<file path="config.mk">
export PLATFORM = ihp-sg13g2
export DESIGN_NAME = hamming_encoder_tx
export DESIGN_NICKNAME = d
export VERILOG_FILES = /design/src/rtl/hamming_encoder_tx.sv
export SDC_FILE = /design/constraint.sdc
export NUM_CORES = 1
export LEC_CHECK = 0
export BUFFER_PORTS_ARGS = -buffer_cell sg13g2_buf_2
export CAP_MARGIN = 15
export CORE_AREA = 30 30 129 132
export CTS_BUF_LIST = sg13g2_buf_8
export DETAILED_ROUTE_END_ITERATION = 8
export DIE_AREA = 0 0 159 162
export GPL_TIMING_DRIVEN = 0
export SYNTH_ARGS = -nofsm -noshare
export SYNTH_HDL_FRONTEND = slang
export SYNTH_SLANG_ARGS = --single-unit
</file>
<file path="constraint.sdc">
create_clock -name clk -period 3.2 [get_ports clk]
set_clock_uncertainty 0.05 [all_clocks]
set_input_delay 0.32 -clock clk [delete_from_list [all_inputs] [get_ports clk]]
set_output_delay 0.32 -clock clk [all_outputs]
set_load 0.01 [all_outputs]
</file>
<file path="src/rtl/hamming_encoder_tx.sv">
// hamming_encoder_tx
// Transmit-side encoder for the (21,18) single-parity-replica code. It
// accepts 18-bit words over a valid/ready handshake and builds the codeword
// {d[2:0], d[17:0]}. The codeword is held on a parallel output and is also
// shifted out one bit per clock, framed by sframe.
//
// Serial order is set by MSB_FIRST:
//   0 : cx[0]  is sent first, cx[20] last
//   1 : cx[20] is sent first, cx[0]  last
//
// Back-to-back words are accepted on the last bit of a frame, so that
// sframe stays high with no gap. d_ready depends only on state, cnt and
// rst, never on d_valid. This lets the source drive d_valid from d_ready
// without forming a combinational loop.

module hamming_encoder_tx #(
    parameter bit MSB_FIRST = 1'b0
) (
    input  logic        clk,
    input  logic        rst,
    input  logic [17:0] d,
    input  logic        d_valid,
    output logic        d_ready,
    output logic [20:0] cx,
    output logic        cx_valid,
    output logic        sout,
    output logic        sframe,
    output logic        busy
);

    // Index of the final bit of a frame. d_ready opens on this count.
    localparam logic [4:0] LAST_CNT = 5'd20;

    typedef enum logic {
        IDLE  = 1'b0,
        SHIFT = 1'b1
    } state_t;

    // Codeword layout: check bits 20:18 replicate data bits 2:0. The
    // decoder's syndrome s[i] = cx[i] ^ cx[18+i] is therefore zero for
    // every word this block emits.
    function automatic logic [20:0] encode(input logic [17:0] data);
        return {data[2:0], data};
    endfunction

    // Advance the shift register by one bit toward whichever end drives sout.
    function automatic logic [20:0] shift_once(input logic [20:0] sr);
        if (MSB_FIRST) begin
            return {sr[19:0], 1'b0};
        end
        return {1'b0, sr[20:1]};
    endfunction

    state_t      state_q, state_d;
    logic [4:0]  cnt_q,   cnt_d;
    logic [20:0] cx_q,    cx_d;
    logic [20:0] sr_q,    sr_d;
    logic        cx_valid_q, cx_valid_d;

    logic        xfer;
    logic        out_bit;

    // Handshake: the block is ready when idle, or on the last bit of a frame.
    assign d_ready = !rst && ((state_q == IDLE) ||
                              ((state_q == SHIFT) && (cnt_q == LAST_CNT)));
    assign xfer    = d_valid && d_ready;

    // The bit on sout sits at the output end of the shift register.
    assign out_bit = MSB_FIRST ? sr_q[20] : sr_q[0];

    // Next-state, counter and datapath update for the serializer FSM.
    always_comb begin
        // NOTE: every signal gets its default first. Then no path through
        // the case statement leaves a signal unassigned, and no latch can
        // be inferred.
        state_d    = state_q;
        cnt_d      = cnt_q;
        cx_d       = cx_q;
        sr_d       = sr_q;
        cx_valid_d = 1'b0;

        case (state_q)
            IDLE: begin
                if (xfer) begin
                    state_d    = SHIFT;
                    cnt_d      = 5'd0;
                    cx_d       = encode(d);
                    sr_d       = encode(d);
                    cx_valid_d = 1'b1;
                end
            end

            SHIFT: begin
                if (cnt_q != LAST_CNT) begin
                    cnt_d = cnt_q + 5'd1;
                    sr_d  = shift_once(sr_q);
                end else if (xfer) begin
                    // Back-to-back: the next frame starts on the very next
                    // cycle, so sframe has no gap.
                    cnt_d      = 5'd0;
                    cx_d       = encode(d);
                    sr_d       = encode(d);
                    cx_valid_d = 1'b1;
                end else begin
                    state_d = IDLE;
                    cnt_d   = 5'd0;
                end
            end

            default: begin
                state_d = IDLE;
                cnt_d   = 5'd0;
            end
        endcase
    end

    // State registers. All of them clear asynchronously, so a reset
    // mid-frame discards the partial frame at once.
    always_ff @(posedge clk or posedge rst) begin
        // NOTE: sequential state uses non-blocking assignments. Every flop
        // then samples its _d value from before the edge, whatever order
        // the statements appear in.
        if (rst) begin
            state_q    <= IDLE;
            cnt_q      <= 5'd0;
            // NOTE: the 21-bit codeword and shift registers are plain flop
            // banks, not a RAM. Clearing them costs nothing and keeps cx
            // and sout defined straight out of reset.
            cx_q       <= '0;
            sr_q       <= '0;
            cx_valid_q <= 1'b0;
        end else begin
            state_q    <= state_d;
            cnt_q      <= cnt_d;
            cx_q       <= cx_d;
            sr_q       <= sr_d;
            cx_valid_q <= cx_valid_d;
        end
    end

    // Outputs are decoded from the registered state, so they drop as soon
    // as rst clears the state.
    assign cx       = cx_q;
    assign cx_valid = cx_valid_q;
    assign sframe   = (state_q == SHIFT);
    assign busy     = (state_q == SHIFT);
    assign sout     = (state_q == SHIFT) && out_bit;

endmodule

</file>
; Yosys cells after proc, flatten, opt, wreduce, memory -nomap -nowiden
; Cells that the tools add are included.
[totals]
reg_bits = 49
input_bits = 21
out_inout_bits = 26
elab_cells = 31
[classes]
addsub = 1
eq_ne = 4
n_mux = 14
bitwise = 1
n_reduce_logical = 6
[ops]
columns = op, count
row1 = $mux 21, 4
row2 = $pmux 21 s2, 2
row3 = $mux 5, 2
row4 = $pmux 5 s2, 1
row5 = $add 5x1->5 const B, 1
row6 = $eq 5x5->1 const B, 1
row7 = $ne 5x5->1 const B, 1
row8 = $logic_and 1x1->1, 4
row9 = $ne 2x2->1 const B, 2
row10 = $pmux 1 s2, 2
row11 = $mux 1, 3
row12 = $logic_not 1->1, 1
row13 = $logic_or 1x1->1, 1
row14 = $not 1->1, 1

; Depth between registers and ports, before layout
; Gate-level depths: netlist of the first run.
[depth]
word_depth = 8
depth_mapped = 6
mapped_depth_nobuf = 4

; Worst setup path before layout of the first run
; Ideal clock, no wire load.
[synth_timing]
path_type = input to register
startpoint = input rst
endpoint = register sr_q[0]
t_arrival_ns = 1.583
path_slack_ns = 1.445
stages = 4
n_path_buf = 0
path_cell_list = inv_1 -> nand2_1 -> a21o_1 -> mux2_1
[synth_via]
elab_chain_len = 6
[synth_rtl]
columns = item, line
row1 = start: declaration, 20  ; input logic rst,
row2 = $logic_not 1->1 (no source line) *, n/a
row3 = $logic_and 1x1->1 *, 64  ; assign d_ready = !rst && ((state_q == IDLE) ||
row4 = $logic_and 1x1->1 *, 66  ; assign xfer = d_valid && d_ready;
row5 = $mux 21 *, n/a
row6 = $mux 21, n/a
row7 = $pmux 21 s2 *, n/a
row8 = net sr_d[0], 57  ; logic [20:0] sr_q, sr_d;
row9 = end signal: assignment, 136  ; sr_q <= sr_d;
row10 = end: declaration, 57
; Mark *: on every way through the listed nets, which the timed path passes. The rest lies on a longest branch.
; A chain may end at the register's enable or synchronous reset.

; Worst setup path in the final report of the first run
[layout_timing]
startpoint = register state_q (netlist: busy)
endpoint = register cx_q[9] (netlist: cx[9])
[layout_via]
elab_chain_len = 7
[layout_rtl]
columns = item, line
row1 = start: declaration, 54  ; state_t state_q, state_d;
row2 = start signal: assignment, 133  ; state_q <= state_d;
row3 = $logic_and 1x1->1 or $not 1->1 (tied branches), n/a
row4 = $logic_or 1x1->1, 64
row5 = $logic_and 1x1->1, 64
row6 = $logic_and 1x1->1, 66
row7 = $mux 21 (2 in a row), n/a
row8 = $pmux 21 s2, 82  ; case (state_q)
row9 = end signal: assignment, 129  ; cx_q <= '0;
row10 = end signal: assignment, 135  ; cx_q <= cx_d;
row11 = end: declaration, 56  ; logic [20:0] cx_q, cx_d;
; Parallel ways exist; a longest one is shown, timed or not. The select of a mux whose other input is x is not followed.

==> flow_results.org, run 1 <==
** Global routing
- The initial antenna violation count came to 0.
- Vias in the first global route :: 1468
- The first global-routing pass estimated 10700 um of wire.
- Congestion Overflow GR :: 0
- For this run, the total global-route usage over all layers was measured as 3.88%.
- Largest net degree at the start of global routing :: 9

** Power
- VDD sags by at most 3.64 mV.
- Static Leakage :: 350 nW
- Pwr dens :: 412 nW/um2

** Die
- Initial core utilization :: 39.4%
- From left edge to right edge, the die measures 159 um.
- Die boundary height :: 162 um
- The core region is 9670 um2.
- Total die area :: 25800 um2
- I/O pin count :: 47
- The flow inserted 0 tap cells.
- Standard-cell rows :: 26

** Final layout
- In the layout the commonest cells are 55 x sg13g2_mux2_1, 48 x sg13g2_buf_2, 46 x sg13g2_dfrbpq_1.
- The net count of the finished layout is 246.
- Share of cells above drive strength 1 :: 28.4%
- Final antenna diode count :: 0
- Leading cell type in the layout, fill and taps excluded :: sg13g2_mux2_1
- Number of standard cells in the layout, taps in and fillers out :: 225
- The finished cells cover 4560 um2.
- Relative to the synthesized area, the layout overhead comes to 19.7%.

** Route
- Routed wirelength normalized by instance count :: 31.5 um
- Once detail routing completed, the nets flagged for antenna violations numbered 0.
- Metal3 WL post-DR :: 2990 um
- In the final routing, the length of wire on Metal2 measures 4020 um.
- Total routed wirelength :: 7090 um
- Via density per instance :: 5.87
- DRC marker count from the first detailed-route iteration :: 114
- Summing over every cut layer, the via total after detailed routing is 1320.
- First drt pass iteration count :: 4
- Remaining design rule violation count :: 0
- Wire length on Metal4 :: 80 um

** Yosys
- Portion of synthesized cell area occupied by the leading cell type :: 59.1%
- Flip-flop and latch count after synthesis :: 46
- Netlist Area Pre-Place :: 3810 um2
- After synthesis, the cell types taking the most area are sg13g2_dfrbpq_1 59%, sg13g2_mux2_1 26%, sg13g2_buf_8 1.9%.
- Number of library cell types mapped by synthesis :: 24
- The largest total area in the synthesized netlist belongs to sg13g2_dfrbpq_1.
- For this run, the number of Yosys warnings is 1.
- Synth Instances :: 153
- Portion of the post-synthesis area used by sequential elements :: 59.1%
- Synthesized Nets :: 174
- Averaged over all synthesized cells, the footprint is 24.9 um2.

** Place
- Once placement finished, the instance area stood at 4340 um2.
- Buffers placed on the I/O ports in this run total 46.
- Routability-driven placement finished with a final weighted congestion of 0.495.
- The HPWL after detailed placement is 5460 um.
- Before CTS, the worst setup slack after placement is 1.50 ns.
- Cell count after placement :: 214

** STA
- Share of the cycle needed by the critical path after routing :: 53.7%
- Accumulated negative setup slack :: 0 ns
- Worst hold slack after final layout :: 0.263 ns
- Headroom to the max-slew limit came out at 86.8%.
- Final count of hold timing violations :: 0
- The max-fanout violation count came to 0.
- Slew Limit Fails :: 0
- Based on the critical path, the design can be clocked at up to 0.582 GHz.
- The worst path needs 1.72 ns of the cycle, external delays included.
- Setup Viol. Count Final :: 0
- Setup repair after global routing left no endpoint under its margin.
- Worst Max-Slew Pin Slew :: 0.330 ns
- Once routing completed, OpenROAD measured the worst setup slack at 1.48 ns.

** Clock network
- Once the clock tree was built, the setup fixing pass inserted 0 buffers.
- Clock tree synthesis found a total of 46 sinks.
- CTS placed an instance of sg13g2_buf_8 at the clock tree root.
- Buffers inserted during clock tree synthesis total 9.
- In this run, post-CTS repair resized a total of 0 instances.
- The H-tree generated during clock tree synthesis spans 3 levels.
- Maximum buffer depth of the clock tree :: 2
- Clock-pin slew was measured on the worst setup and hold paths at 0.03 ns.
- TritonCTS built the clock tree.
- At the later pin of the worst-skew pair, clock insertion delay measures 0.17 ns.
- Number of buffers inserted by hold repair at cts :: 0

** Worst setup path
- STA classifies the critical path endpoint as a flop.
- Launching point of the worst reg2reg path :: busy
- The worst register-to-register path ends at cx[9].
- Critical Path Source Type :: flop
- Worst reg-to-reg setup slack :: 1.48 ns
- For the worst setup path, the data arrival time is 1.72 ns.
- Following the worst setup path forward leads to its endpoint at cx[9].
- Setup CP Type :: flop to flop
- Worst R2R Path Depth :: 8
- In this run the worst setup path begins at busy.
- Worst EP required :: 3.20 ns
- Highest net fanout along the worst path :: 8

** Job
- The tool flagged a number of max-cap violations equal to 0.

** Worst hold path
- The path class of the tightest hold or removal check is flop to flop.

** Status
- The run finished with clean final reports.
-- report_power, final --
part	internal, mW	switching [mW]
logic	0.258	0.159
registers	1.04	0.0745
clock network	0.208	0.142
-- synthesized netlist by cell type --
cell type,instances
sg13g2_mux2_1,55
sg13g2_nand2_1,7
sg13g2_buf_2,2
sg13g2_a21oi_1,1
sg13g2_inv_1,5
sg13g2_xor2_1,1
sg13g2_buf_16,1
sg13g2_dfrbpq_1,46
sg13g2_xnor2_1,1
sg13g2_buf_8,3
sg13g2_o21ai_1,6
sg13g2_nand3_1,1
sg13g2_buf_1,4
sg13g2_a22oi_1,1
sg13g2_nor3_1,1
sg13g2_buf_4,1
sg13g2_nor2_1,2
sg13g2_nor2b_1,1
sg13g2_a21o_1,4
sg13g2_and2_1,5
sg13g2_nand2b_1,2
sg13g2_nor2b_2,1
sg13g2_nor4_2,1
sg13g2_nand4_1,1
-- cell families after synthesis --
logic type / after synthesis / synth area share, %
flops: 46 / 59.1
xor+xnor: 2 / 0.762
simple gates: 22 / 5.28
buf+inv: 16 / 5.38
mux: 55 / 26.2
compound gates: 12 / 3.28
-- cell type report --
| class | count | area [um2] |
|---|---|---|
| clock inverters | 2 | 10.9 |
| fillers | 555 | 5110 |
| clock buffers | 9 | 212 |
| repair buffers | 61 | 526 |
| inverters | 5 | 27.2 |
| plain buffers | 11 | 178 |
| flip-flops and latches | 46 | 2250 |
| multi-input cells | 91 | 1350 |
-- critical path, cell delays in order (launching register included) --
cell and delay (ns):
sg13g2_dfrbpq_1 0.18, sg13g2_buf_1 0.15, sg13g2_inv_1 0.09, sg13g2_o21ai_1 0.12
sg13g2_buf_4 0.13, sg13g2_buf_1 0.28, sg13g2_buf_16 0.16, sg13g2_buf_1 0.22
sg13g2_mux2_1 0.22
-- through the flow --
stage / power, mW / util (%)
after CTS: 1.90 / 47.2
after floorplan: 1.39 / -
after global placement: 1.53 / 43.7
after global routing: 1.97 / 47.2
after detailed placement: 1.55 / 44.9
final: 1.88 / 47.2
-- sequential cells by signal, indices dropped and copies added, names as in the netlist --
name and flops:
sr_q 21, cx 18, cnt_q 5, busy 1, cx_valid 1
-- how the worst min path moves through the flow --
stage / end / from / cells past startpoint
2_1_floorplan: cnt_q[4] / cnt_q[4] / 2
3_3_place_gp: sr_q[2] / sr_q[3] / 1
3_5_place_dp: sr_q[17] / sr_q[18] / 1
4_1_cts: sr_q[2] / sr_q[3] / 1
5_1_grt: sr_q[17] / sr_q[18] / 1
6_report: sr_q[2] / sr_q[3] / 1
-- layer usage --
metal	part of all wire (%)	track usage, %	vias up
Metal2	57	10.4	594
Metal5	0	0	-
Metal4	1.1	0	0
Metal1	-	-	718
Metal3	42	5.74	8
Note: power is estimated with default switching activity, not from simulation.
==> run 2: changes to the inputs <==
==> constraint.sdc (replaced) <==
create_clock -name clk -period 1.5 [get_ports clk]
set_clock_uncertainty 0.05 [all_clocks]
set_input_delay 0.15 -clock clk [delete_from_list [all_inputs] [get_ports clk]]
set_output_delay 0.15 -clock clk [all_outputs]
set_load 0.01 [all_outputs]
==> flow_results.org, run 2 (synthesis results as in run 1) <==
** Status
- The run finished with clean final reports.

** Route
- In the final routing, the length of wire on Metal2 measures 3960 um.
- Summed over all layers, the routed wires come to 6940 um.
- Dividing the detail-routed wire length by the instance count gives 30.8 um.
- Number of routed nets with antenna violations :: 0
- In the detailed route, the total length drawn on Metal4 is 74 um.
- Summed over all nets, wire length on Metal3 after detailed routing comes to 2900 um.
- Via count :: 1315
- Using the TritonRoute via totals, the vias-per-cell ratio works out to 5.84.
- First drt pass iteration count :: 4
- The detailed router finished its first iteration with 89 violations.
- In the routed design, unresolved DRC markers number 0.

** Die
- The die is 159 um wide.
- From bottom edge to top edge, the die measures 162 um.
- 47 I/O pins were placed.
- The initialized floorplan defines 26 standard-cell rows.
- The core region is 9670 um2.
- The design received a total of 0 well taps at floorplan.
- Total die area :: 25800 um2
- Initial core utilization :: 39.4%

** Global routing
- All-Layer GR Usage :: 3.80%
- Global-route wire length before repair :: 10500 um
- Antenna violations before repair :: 0
- For this run the aggregate overflow at the end of global routing stands at 0.
- Entering global routing, the biggest net connects 9 pins.
- Vias in the first global route :: 1464

** Worst hold path
- Destination of the worst hold path :: cx[14]
- Min-Delay Startpoint :: d[14]
- Number of cells on the worst hold path :: 2
- Path category of the worst min-delay check :: input port to flop

** Job
- The tool flagged a number of max-cap violations equal to 0.

** Worst setup path
- Worst flop-to-flop path endpoint :: cx[8]
- Launching point of the worst reg2reg path :: busy
- Setup slack on the worst reg-to-reg path comes out at 0.10 ns.
- The critical path is of the flop to output pin type.
- On the critical path the largest part of the delay comes from simple AND/OR/NAND/NOR gates.
- The largest single stage delay on the critical path is 0.21 ns.
- Endpoint kind of the worst setup timing path :: output pin
- Endpoint arrival time on the critical path :: 1.22 ns
- Slowest stage cell on the critical path :: sg13g2_dfrbpq_1
- Critical Path Source Type :: flop
- Counting cells, the worst reg-to-reg path comes to 8.
- Walking the worst path, the cells encountered are nand2b_1, nor4_2, nand2b_1, buf_8, buf_8, buf_2, and2_1, buf_2.
- Highest net fanout along the worst path :: 8
- Crit path buf inv count :: 4
- Worst EP required :: 1.30 ns

** STA
- The count of final hold-check violations is 0.
- For the pin with the worst max-slew slack, the measured transition is 0.260 ns.
- The final max-slew violation count is 0.
- Share of the cycle needed by the critical path after routing :: 94.8%
- For the finished layout, the period the worst path requires is 1.42 ns.
- In this run the tightest slew margin relative to its limit is 89.6%.
- Setup repair after global routing missed its margin :: no
- Hold is met by 0.125 ns.
- Setup violations remaining at the end of the flow were counted as 0.
- Fmax :: 0.704 GHz
- Max-fanout violation count :: 0
- Accumulated negative setup slack :: 0 ns

** Place
- Detailed placement ended at an HPWL of 5390 um.
- Post-Place Cell Area :: 4340 um2
- During placement, the flow inserted port buffers numbering 46.
- RD Place Congestion :: 0.495

** Final layout
- The post-route netlist has 31.1% of its cells at a drive strength greater than 1.
- The register with the most flip-flops in the layout has 21 of them.
- More flip-flops sit in one register than any other, and that register is sr_q.
- The library cells used most frequently in the layout, excluding fill and tap cells, are 55 x sg13g2_mux2_1, 50 x sg13g2_buf_2, 44 x sg13g2_dfrbpq_1.
- Compared with the post-synthesis result, the final layout area differs by 20.1%.
- Number of fill cells :: 561
- Area of combinational cells with multiple inputs :: 1350 um2
- Final instance area :: 4580 um2
- The repair_antennas step left the layout with diodes totalling 0.
- Core utilization of the finished layout :: 47.3%
- Across the whole layout, storage elements account for 2260 um2.
- Number of nets at the end of the flow :: 246
- Leading cell type in the layout, fill and taps excluded :: sg13g2_mux2_1

** Clock network
- Htree depth :: 3
- Insertion delay of the later-clocked pin in the worst-skew pair :: 0.17 ns
- Post-CTS clock slew at the launch and capture registers of the worst setup and hold paths :: 0.03 ns
- Maximum buffer depth of the clock tree :: 2
- Once the clock tree was built, the setup fixing pass inserted 0 buffers.
- The root buffer cell chosen for the clock tree is sg13g2_buf_8.
- TritonCTS built the clock tree.
- Clock tree synthesis inserted a total of 9 buffers.
- Clock tree synthesis found a total of 46 sinks.

** Power
- IR analysis of the VDD net gives a maximum drop of 3.93 mV.
- Overall power after layout :: 4.01 mW
- Static Leakage :: 350 nW
- Pwr dens :: 876 nW/um2
[run 2: changes by cell type in the layout (fill, tap and decap cells not counted), moves of 2 or more]
cell and delta:
sg13g2_dfrbpq_2 +2, sg13g2_buf_2 +2, sg13g2_buf_1 -3, sg13g2_dfrbpq_1 -2
[run 2: layout make-up]
| cell class | count | share of cell area [%] |
|---|---|---|
| clock inverter | 2 | 0.238 |
| buffer | 11 | 3.88 |
| multi-input combinational | 91 | 29.6 |
| inverter | 5 | 0.634 |
| timing repair buffer | 61 | 11.7 |
| clock buffer | 9 | 4.64 |
| sequential | 46 | 49.3 |
[run 2: layer usage]
metal / global-route usage (%) / share of wire (%) / vias up
Metal5: 0 / 0 / -
Metal4: 0 / 1.1 / 0
Metal3: 5.65 / 42 / 4
Metal2: 10.1 / 57 / 595
Metal1: - / - / 716
[run 2: repair_timing]
| action | in CTS | in global routing |
|---|---|---|
| hold buffers | 0 | 0 |
| endpoints found under the setup margin | 9 | 9 |
| hold endpoints to repair | 0 | 0 |
| pin swaps | 0 | 0 |
| gates resized for setup | 3 | 3 |
[run 2: worst register-to-register path: cells and delay by family (launching register included)]
family	cells	stage delay (ns)
buffers and inverters	6	0.76
AOI/OAI and AO/OA	1	0.11
DFF	1	0.18
muxes	1	0.19
[run 2: power breakdown]
part | internal [mW] | switching (mW) | total, mW
Clock | 0.444 | 0.298 | 0.743
Combinational | 0.554 | 0.338 | 0.893
Sequential | 2.22 | 0.157 | 2.38
Total | 3.22 | 0.793 | 4.01
[run 2: metrics by stage]
step | setup slack (ns) | instances
floorplan | 0.343 | 153
global placement | -0.0357 | 199
detailed placement | -0.192 | 214
CTS | 0.0379 | 225
global route | 0.00217 | 225
finish | 0.0786 | 225
[run 2: worst max path at each step]
stage	from	to	slack (ns)	cells after the start
after floorplan	rst	sr_q[0]	0.34	4
after global placement	rst	sr_q[18]	-0.04	5
after detailed placement	busy	cx[8]	-0.19	8
after CTS	busy	cx[8]	0.04	8
after global routing	cnt_q[3]	d_ready	0.002	8
final	cnt_q[3]	d_ready	0.08	8
==> run 3: changes to the inputs <==
--- a/config.mk
+++ b/config.mk
@@ -5,12 +5,13 @@
 export SDC_FILE = /design/constraint.sdc
 export NUM_CORES = 1
 export LEC_CHECK = 0
+export ABC_AREA = 1
 export BUFFER_PORTS_ARGS = -buffer_cell sg13g2_buf_2
 export CAP_MARGIN = 15
-export CORE_AREA = 30 30 129 132
+export CORE_AREA = 30 30 128 131
 export CTS_BUF_LIST = sg13g2_buf_8
 export DETAILED_ROUTE_END_ITERATION = 8
-export DIE_AREA = 0 0 159 162
+export DIE_AREA = 0 0 158 161
 export GPL_TIMING_DRIVEN = 0
 export SYNTH_ARGS = -nofsm -noshare
 export SYNTH_HDL_FRONTEND = slang
==> flow_results.org, run 3 <==
** Power
- For this design the static power due to leakage is 341 nW.
- After layout, the design draws a total of 4.63 mW.
- The worst-case IR drop observed on VDD is 8.98 mV.
- Pwr dens :: 1030 nW/um2

** STA
- Setup repair after global routing missed its margin :: no
- Worst relative slew slack :: 90.8%
- The clock period could shrink to 1.33 ns.
- Timing would allow up to 0.754 GHz.
- The final max-slew violation count is 0.
- Share of the cycle needed by the critical path after routing :: 88.4%
- For the pin with the worst max-slew slack, the measured transition is 0.230 ns.
- The max-fanout violation count was 0.
- The count of final hold-check violations is 0.
- For the final routed database, the setup TNS stands at 0 ns.
- Setup Viol. Count Final :: 0

** Final layout
- Number of flip-flops in the largest register :: 21
- 0 antenna diodes ended up in the layout.
- Area grow syn2layout :: 21.1%
- Number of nets at the end of the flow :: 309
- Leading cell type in the layout, fill and taps excluded :: sg13g2_buf_2
- Final instance area :: 4480 um2
- In the layout the commonest cells are 54 x sg13g2_buf_2, 46 x sg13g2_dfrbpq_1, 45 x sg13g2_nor2_1.
- Ranked by flip-flop count, first place goes to sr_q.
- In the final layout, the share of cells above drive strength 1 is 31.6%.

** Die
- The die is 161 um tall.
- Die Width :: 158 um
- The core region is 9580 um2.
- I/O pin count :: 47
- Initial core utilization :: 38.6%
- The floorplan has 26 rows.
- The die covers 25400 um2.
- For this floorplan the total number of well-tap instances is 0.

** Yosys
- The most common cell in the synthesized netlist is sg13g2_dfrbpq_1.
- The commonest cells after synthesis are 46 x sg13g2_dfrbpq_1, 45 x sg13g2_nor2_1, 25 x sg13g2_inv_1.
- After synthesis, the netlist uses 20 different library cells.
- Count of warnings emitted by yosys :: 1
- The synthesized design devotes to its leading area cell type 60.9% of total area.
- Average cell area after synthesis :: 17.2 um2
- Netlist Area Pre-Place :: 3700 um2
- The number of nets in the synthesized netlist is 236.
- Portion of the post-synthesis area used by sequential elements :: 60.9%
- Counting every instance in the synthesized netlist gives 215.
- Most used flip-flop cell after synthesis :: sg13g2_dfrbpq_1
- Cell type contributing the most total cell area after synthesis :: sg13g2_dfrbpq_1
- By area the synthesized netlist is led by sg13g2_dfrbpq_1 61%, sg13g2_nor2_1 8.8%, sg13g2_a21oi_1 4.4%.
- Flip-flop and latch count after synthesis :: 46

** Worst hold path
- Path category of the worst min-delay check :: input port to flop
- Min-Delay Startpoint :: d[9]

** Worst setup path
- STA puts the critical path data required time at 1.30 ns.
- Endpoint arrival time on the critical path :: 1.13 ns
- Launching point of the worst reg2reg path :: cnt_q[4]
- Setup CP Type :: flop to output pin
- Along the worst path, the maximum fanout reaches 8.
- Critical path startpoint :: cnt_q[4]
- Critical Path Source Type :: flop
- Endpoint kind of the worst setup timing path :: output pin

** Clock network
- Number of buffers inserted by hold repair at cts :: 0
- The number of clock buffers added by TritonCTS is 9.
- # clock sinks :: 46
- In this run the deepest clock path goes through 2 buffers.
- Htree depth :: 3
- The later pin in the worst-skew pair is clocked with a latency of 0.17 ns.
- CTS tree :: done
- Clock root buffer master :: sg13g2_buf_8
- Post-CTS clock slew at the launch and capture registers of the worst setup and hold paths :: 0.03 ns

** Global routing
- Antenna violations before repair :: 0
- Global-route wire length before repair :: 11300 um
- Vias in the first global route :: 1697
- Largest net degree at the start of global routing :: 9
- Congestion Overflow GR :: 0
- All-Layer GR Usage :: 4.11%

** Place
- Post-Place Cell Area :: 4230 um2
- RD Place Congestion :: 0.512
- After legalization and detailed placement, the total HPWL measured 5860 um.
- Buffers placed on the I/O ports in this run total 46.

** Route
- Remaining design rule violation count :: 0
- After detailed routing, the average wire length per cell comes to 25.5 um.
- Once detail routing completed, the nets flagged for antenna violations numbered 0.
- Summed over all layers, the routed wires come to 7350 um.
- In this run, the number of DRC markers left after iteration 0 of detailed routing was 58.
- Via density per instance :: 5.30
- Detailed routing inserted a total of 1525 vias.
- The first TritonRoute pass finished after 4 iterations.

** Status
- Run status :: complete, no violations

** Job
- Number of violations of the max-capacitance limit :: 0
run 3: cell count changes after synthesis, sizes merged, moves of 7 or more:
cell   before  now
inv         5   26
nor3        1   17
mux2       55    0
a21oi       1   18
nor2        2   54
nand2       7   15
nor2b       2    9
run 3: where the power goes:
group,internal [mW],total (mW),switching [mW]
Sequential,2.43,2.63,0.195
Combinational,0.602,1.26,0.654
Clock,0.444,0.744,0.300
run 3: final timing paths:
check                                end  slack [ns]  depth (start not counted)
worst max register to register   sr_q[7]        0.19                         10
worst max-delay path             d_ready        0.17                          9
max in group asynchronous          cx[6]        0.76                          4
worst min-delay path               cx[9]        0.12                          3
worst min register to register     cx[9]        0.24                          2
min in group asynchronous       cnt_q[1]        0.20                          2
run 3: worst max-delay path: stages, from the launching register on:
cell and delay [ns]:
sg13g2_dfrbpq_1 0.20, sg13g2_nand2_1 0.06, sg13g2_nor2b_1 0.07, sg13g2_nand2_1 0.08, sg13g2_nand2_2 0.06, sg13g2_buf_2 0.09, sg13g2_buf_2 0.13, sg13g2_inv_2 0.10
sg13g2_nor2_1 0.07, sg13g2_buf_2 0.10
run 3: logic make-up after synthesis:
family	Yosys count	share of synthesized area (%)
and+or+nand+nor	106	25.6
DFF	46	60.9
buffers and inverters	38	7.26
AOI/OAI and AO/OA	24	5.89
xor gates and xnor gates	1	0.392
run 3: cell type report:
type / instances / area (um2)
Fill cell: 578 / 5090
Sequential cell: 46 / 2250
Multi-Input combinational cell: 131 / 1180
Timing Repair Buffer: 62 / 555
Clock buffer: 9 / 212
Inverter: 26 / 147
Buffer: 12 / 125
Clock inverter: 2 / 10.9
run 3: what timing repair did:
action                                  4_1_cts  5_1_grt
resized for setup                             6        3
endpoints found under the setup margin       39       21
setup buffers                                 0        2
pin swaps                                     0        0
hold endpoints to repair                      0        0
run 3: through the flow:
step	hold WS [ns]	worst slack, ns	instances	util, %
2_1_floorplan	0.217	0.297	215	-
3_3_place_gp	0.227	-0.0680	261	43.0
3_5_place_dp	0.233	-0.473	276	44.1
4_1_cts	0.111	0.0194	286	46.6
5_1_grt	0.114	0.00239	288	46.8
6_report	0.118	0.174	288	46.8
run 3: metal layers:
layer,vias to the layer above,routed length [um],track usage [%]
Metal4,0,51,0
Metal2,659,3840,9.73
Metal1,856,-,-
Metal5,-,0,0
Metal3,10,3460,6.98
